<file path="config.mk">
export PLATFORM = asap7
export DESIGN_NAME = memory_arbiter
export DESIGN_NICKNAME = d
export VERILOG_FILES = /design/src/rtl/mem_arb_pkg.sv /design/src/rtl/mem_arb_select.sv /design/src/rtl/memory_arbiter.sv
export SDC_FILE = /design/constraint.sdc
export NUM_CORES = 1
export LEC_CHECK = 0
export ABC_AREA = 1
export BUFFER_PORTS_ARGS = -buffer_cell BUFx2_ASAP7_75t_R
export CORE_UTILIZATION = 50
export CORNER = TC
export DETAILED_ROUTE_END_ITERATION = 7
export GPL_ROUTABILITY_DRIVEN = 0
export HOLD_SLACK_MARGIN = 2.0
export PLACE_DENSITY = 0.88
export SETUP_SLACK_MARGIN = 10.0
export SYNTH_ARGS = -nofsm -noshare
export SYNTH_HDL_FRONTEND = slang
export SYNTH_SLANG_ARGS = --single-unit
</file>
<file path="constraint.sdc">
# times in ps, capacitances in fF
create_clock -name clock -period 420 [get_ports clock]
set_input_delay 42 -clock clock [delete_from_list [all_inputs] [get_ports clock]]
set_output_delay 42 -clock clock [all_outputs]
set_load 1 [all_outputs]
</file>
<file path="src/rtl/mem_arb_pkg.sv">
// Shared types and constants for the instruction/data memory arbiter.
//   state_t : arbiter FSM states (IDLE, REQ, RSP)
//   owner_t : which requester owns the outstanding transaction
package mem_arb_pkg;

  localparam int unsigned MASK_W   = 4;  // byte write-mask width
  localparam int unsigned STREAK_W = 4;  // consecutive data-grant counter width

  typedef enum logic [1:0] {
    IDLE = 2'd0,
    REQ  = 2'd1,
    RSP  = 2'd2
  } state_t;

  typedef enum logic {
    OWN_IF = 1'b0,
    OWN_DM = 1'b1
  } owner_t;

endpackage

</file>
<file path="src/rtl/mem_arb_select.sv">
// Fetch/data priority selection with anti-starvation streak counter.
// Data wins by default; once MAX_DATA_BURST data grants have been given
// while fetch was waiting, fetch wins the next arbitration.
//   clock, reset : clock and synchronous active-high reset
//   if_req       : fetch requester active
//   dm_req       : data requester active
//   idle         : arbiter FSM is in IDLE this cycle
//   capture      : a grant is being issued this cycle
//   winner       : requester that wins if a grant is issued
module mem_arb_select
  import mem_arb_pkg::*;
#(
  parameter int unsigned MAX_DATA_BURST = 4
) (
  input  logic   clock,
  input  logic   reset,
  input  logic   if_req,
  input  logic   dm_req,
  input  logic   idle,
  input  logic   capture,
  output owner_t winner
);

  logic [STREAK_W-1:0] streak;
  logic                at_limit;

  // Priority decision: fetch only wins when alone or when data has hit its burst limit.
  always_comb begin
    at_limit = (streak == STREAK_W'(MAX_DATA_BURST));
    winner   = OWN_DM;
    if (if_req && (!dm_req || at_limit)) begin
      winner = OWN_IF;
    end
  end

  // Streak counts data grants that made fetch wait; any relief for fetch clears it.
  always_ff @(posedge clock) begin
    if (reset) begin
      streak <= '0;
    end else if (capture) begin
      if (winner == OWN_IF || !if_req) begin
        streak <= '0;
      end else begin
        streak <= streak + STREAK_W'(1);
      end
    end else if (idle && !if_req) begin
      streak <= '0;
    end
  end

endmodule

</file>
<file path="src/rtl/memory_arbiter.sv">
// Arbitrates an instruction-fetch port and a data port onto one shared
// memory port, one transaction outstanding at a time (IDLE -> REQ -> RSP).
//   clock, reset                              : clock, synchronous active-high reset
//   if_req/if_addr -> if_gnt/if_rvalid/if_rdata : fetch read port
//   dm_req/dm_addr/dm_we/dm_wdata -> dm_gnt/dm_rvalid/dm_rdata : data port
//   mem_req/mem_addr/mem_we/mem_wdata <- mem_gnt/mem_rvalid/mem_rdata : memory port
//   busy                                      : high whenever not IDLE
// Grants and response valids are combinational so a transaction can
// complete in three cycles.
module memory_arbiter
  import mem_arb_pkg::*;
#(
  parameter int unsigned ADDR_WIDTH     = 32,
  parameter int unsigned DATA_WIDTH     = 32,
  parameter int unsigned MAX_DATA_BURST = 4
) (
  input  logic                  clock,
  input  logic                  reset,
  input  logic                  if_req,
  input  logic [ADDR_WIDTH-1:0] if_addr,
  output logic                  if_gnt,
  output logic                  if_rvalid,
  output logic [DATA_WIDTH-1:0] if_rdata,
  input  logic                  dm_req,
  input  logic [ADDR_WIDTH-1:0] dm_addr,
  input  logic [MASK_W-1:0]     dm_we,
  input  logic [DATA_WIDTH-1:0] dm_wdata,
  output logic                  dm_gnt,
  output logic                  dm_rvalid,
  output logic [DATA_WIDTH-1:0] dm_rdata,
  output logic                  mem_req,
  output logic [ADDR_WIDTH-1:0] mem_addr,
  output logic [MASK_W-1:0]     mem_we,
  output logic [DATA_WIDTH-1:0] mem_wdata,
  input  logic                  mem_gnt,
  input  logic                  mem_rvalid,
  input  logic [DATA_WIDTH-1:0] mem_rdata,
  output logic                  busy
);

  state_t                state, state_nxt;
  owner_t                owner, winner;
  logic                  capture;
  logic [ADDR_WIDTH-1:0] addr_q;
  logic [MASK_W-1:0]     we_q;
  logic [DATA_WIDTH-1:0] wdata_q;

  mem_arb_select #(
    .MAX_DATA_BURST(MAX_DATA_BURST)
  ) u_select (
    .clock  (clock),
    .reset  (reset),
    .if_req (if_req),
    .dm_req (dm_req),
    .idle   (state == IDLE),
    .capture(capture),
    .winner (winner)
  );

  // Next-state, grant pulses and response routing.
  always_comb begin
    state_nxt = state;
    capture   = 1'b0;
    if_gnt    = 1'b0;
    dm_gnt    = 1'b0;
    if_rvalid = 1'b0;
    dm_rvalid = 1'b0;
    if_rdata  = '0;
    dm_rdata  = '0;
    mem_req   = 1'b0;
    busy      = (state != IDLE);
    case (state)
      IDLE: begin
        if (if_req || dm_req) begin
          capture   = 1'b1;
          if_gnt    = (winner == OWN_IF);
          dm_gnt    = (winner == OWN_DM);
          state_nxt = REQ;
        end
      end
      REQ: begin
        mem_req = 1'b1;
        if (mem_gnt) begin
          state_nxt = RSP;
        end
      end
      RSP: begin
        if (mem_rvalid) begin
          if (owner == OWN_IF) begin
            if_rvalid = 1'b1;
            if_rdata  = mem_rdata;
          end else begin
            dm_rvalid = 1'b1;
            dm_rdata  = mem_rdata;
          end
          state_nxt = IDLE;
        end
      end
      default: state_nxt = IDLE;
    endcase
  end

  // State register and capture of the winning request; fetch is always a read.
  always_ff @(posedge clock) begin
    if (reset) begin
      state   <= IDLE;
      owner   <= OWN_IF;
      addr_q  <= '0;
      we_q    <= '0;
      wdata_q <= '0;
    end else begin
      state <= state_nxt;
      if (capture) begin
        owner <= winner;
        if (winner == OWN_IF) begin
          addr_q  <= if_addr;
          we_q    <= '0;
          wdata_q <= '0;
        end else begin
          addr_q  <= dm_addr;
          we_q    <= dm_we;
          wdata_q <= dm_wdata;
        end
      end
    end
  end

  assign mem_addr  = addr_q;
  assign mem_we    = we_q;
  assign mem_wdata = wdata_q;

endmodule

</file>
==> flow_metrics.py <==
metrics = {
    "status": {
        "status": "finished, final reports clean",
    },
    "worst_setup_path": {
        "r2r-start": "state[0]$_SDFFE_PP0P_",
        "arrival_ps": 402,
        "critPathRequiredTime_ps": 471,
        "start_kind": "flip-flop",
        "reg2reg_depth": 7,
        "worstSetupPathType": "flip-flop to flip-flop",
        "reg2reg_to": "mem_addr[26]$_SDFFE_PP0P_",
        "crit_path_end_kind": "flip-flop",
        "cp_max_fo": 102,
        "r2r_slack_ps": 69,
    },
    "finish": {
        "design_area_um2": 90.4,
        "syn2layout_area_growth_pct": 46.9,
        "nets": 1024,
        "stdcell_count": 971,
        "drive_above_1_share_pct": 53.2,
        "fillCellCount": 531,
        "seq_area_um2": 21.9,
        "antenna_cells": 0,
        "multi_input_comb_area_um2": 33.0,
        "final_util_pct": 76.0,
    },
    "synthesis": {
        "synth_cells": 528,
        "ys_ff_latch": 75,
        "synth_top_area_cell": "DFFHQNx1",
        "ys_seq_area_share_pct": 35.5,
        "ys_top_cells_by_area": "DFFHQNx1, AOI21x1, NAND2x1",
        "synth_top_area_share_pct": 35.5,
        "yosysMostFrequentCell": "NAND2x1",
        "synthesis.nets": 666,
        "synth_common_cells": "NAND2x1, AOI21x1, INVx1",
        "yosys_warnings": 1,
        "synth_flop_cell": "DFFHQNx1",
        "async_flop_share_pct": 0,
        "yosysUniqueCellTypes": 21,
        "avgSynthCellArea_um2": 0.117,
        "syn_area_um2": 61.5,
    },
    "global_routing": {
        "grt_pass1_wl_um": 2790,
        "grt_overflow_total": 0,
        "grt_usage_pct": 12.8,
        "use_m4_pct": 6.59,
        "use_m2_pct": 23.6,
        "top_usage_layer": "M3",
        "grt_max_degree": 103,
        "grt_pass1_vias": 5952,
        "grtUsagem3_pct": 26.9,
    },
    "floorplanning": {
        "boundaryPins": 276,
        "die_h_um": 13.1,
        "fp-row-count": 40,
        "die-area_um2": 171,
        "fp.coreArea_um2": 119,
        "floorplan.initialDensity_pct": 51.7,
        "die_w_um": 13.1,
    },
    "cts": {
        "cts_tree": "done",
        "clkTransAtPathRegs_ps": 24,
        "clock_latency_ps": 63,
        "cts_root_buf": "BUFx4",
        "cts_buffers": 9,
        "ctsLongestPathBuffers": 2,
        "cts_resized": 0,
        "h-tree-depth": 3,
        "tritoncts_num_sinks": 75,
    },
    "route": {
        "wire_per_inst_um": 1.88,
        "viasPerCell": 6.01,
        "drt.antenna.violating_nets": 0,
        "drc": 0,
        "wirelength_um": 1830,
        "via_count": 5831,
        "dr.first_iter.drc_count": 97,
        "dr.pass1.iters": 4,
    },
    "hold_path": {
        "holdCritStartpoint": "mem_gnt",
        "whs_endpoint": "state[0]$_SDFFE_PP0P_",
        "min_path_type": "primary input to flip-flop",
        "holdPathStages": 3,
    },
    "power_and_ir_drop": {
        "p_int_mw": 0.391,
        "pwr-share-seq_pct": 43.3,
        "leakagePower_nw": 84.0,
        "netSwitchingFraction_pct": 33.0,
        "powerDensity_nw_per_um2": 6460,
        "vdd_ir_drop_max_mv": 4.01,
        "power_frac_clock_pct": 22.4,
        "p_sw_mw": 0.193,
        "combinationalPowerShare_pct": 34.2,
    },
    "timing": {
        "setup_tns_ps": 0,
        "holdWs_ps": 5.86,
        "report.final.hold_viol_count": 0,
        "max_freq_mhz": 2850,
        "slew_headroom_pct": 24.6,
        "rsz0062_at_grt": "no",
        "worst_pin_slew_ps": 241,
        "fin_crit_ps": 351,
        "slew_viol_final": 0,
        "setup_viol": 0,
        "final.setup_skew_ps": 3.86,
        "fin_crit_sh_pct": 83.5,
    },
    "place": {
        "post_dp_cell_area_um2": 81.5,
        "dpl.cell_count": 855,
        "port_buffers": 275,
        "dp_hpwl_um": 1370,
    },
    "job": {
        "cap_violations": 0,
    },
}
[layout make-up]
type / count / area share (%)
clock buffers: 13 / 1.44
clock inverters: 3 / 0.290
inverters: 80 / 3.90
multi-input cells: 338 / 36.5
flip-flops and latches: 75 / 24.2
well taps: 80 / 2.58
repair buffers: 382 / 31.1
[through the flow]
stage,total power [mW],setup slack [ps]
3_3_place_gp,0.434,117
5_1_grt,0.603,60.7
2_1_floorplan,0.380,176
3_5_place_dp,0.437,112
4_1_cts,0.583,73.4
6_report,0.584,69.3
[power groups by stage]
stage,Sequential (mW),Combinational [mW],Clock [mW]
after floorplan,0.260,0.120,0
after global placement,0.261,0.173,0
after detailed placement,0.262,0.175,0
after CTS,0.253,0.198,0.132
after global routing,0.254,0.210,0.139
final,0.253,0.200,0.131
[metal layers]
layer  share of wire, %  vias to the layer above  wire length [µm]
M1                    -                     2337                 -
M2                   29                     2924               538
M3                   48                      445               872
M4                   15                      125               277
M5                  7.8                        0               142
M6                    0                        0                 0
M7                    0                        -                 0
[critical path, stage by stage, from the launching register on]
cell and delay (ps):
DFFHQNx1 75, NAND2x2 31, INVx3 18, NAND2x2 18, BUFx6f 67, AOI21x1 33, AOI21x1 19, BUFx2 21
[state kept, by name, summed over array words and instances (netlist names)]
name and count:
mem_addr 32, state 2, mem_we 4, u_select.streak 4, mem_wdata 32, owner 1
[worst max-delay path by stage]
stage | from | end | slack [ps] | cells after the start
floorplan | u_select.streak[0]$_SDFFE_PP0P_ | if_gnt | 176 | 5
global placement | state[0]$_SDFFE_PP0P_ | owner$_SDFFE_PP0P_ | 117 | 6
detailed placement | state[0]$_SDFFE_PP0P_ | owner$_SDFFE_PP0P_ | 112 | 6
CTS | state[0]$_SDFFE_PP0P_ | if_rdata[23] | 73 | 6
global route | state[0]$_SDFFE_PP0P_ | dm_rdata[0] | 61 | 6
finish | state[0]$_SDFFE_PP0P_ | mem_addr[26]$_SDFFE_PP0P_ | 69 | 7
[layout by cell type (no fill, tap or decap)]
cell,netlist,routed
NAND2x1,110,110
NOR2x1,9,9
XOR2x2,1,1
INVx1,79,79
AO21x1,32,32
AOI21x1,106,106
BUFx6f,2,3
INVx6,0,1
OA21x2,3,3
BUFx2,19,377
BUFx4,0,9
DFFHQNx1,75,75
OA211x2,1,1
AND2x2,67,67
INVx3,1,3
AND3x1,2,2
OAI21x1,2,2
BUFx3,10,4
NAND2x2,2,2
OR3x1,2,2
OR2x2,1,1
BUFx4f,3,2
[cell families (layout without fill, tap and decap cells)]
logic type	Yosys count	count (layout)	synth area share [%]
buffers and inverters	115	478	10.9
AOI/OAI and AO/OA	144	144	25.7
and+or+nand+nor	193	193	27.6
DFF	75	75	35.5
xor gates and xnor gates	1	1	0.261
[repair_timing]
item | CTS | global route
hold endpoints to repair | 66 | 3
hold buffers | 97 | 3
setup endpoints to repair | 0 | 0
setup buffers | 0 | 0
Power figures use the tool's default switching activity.
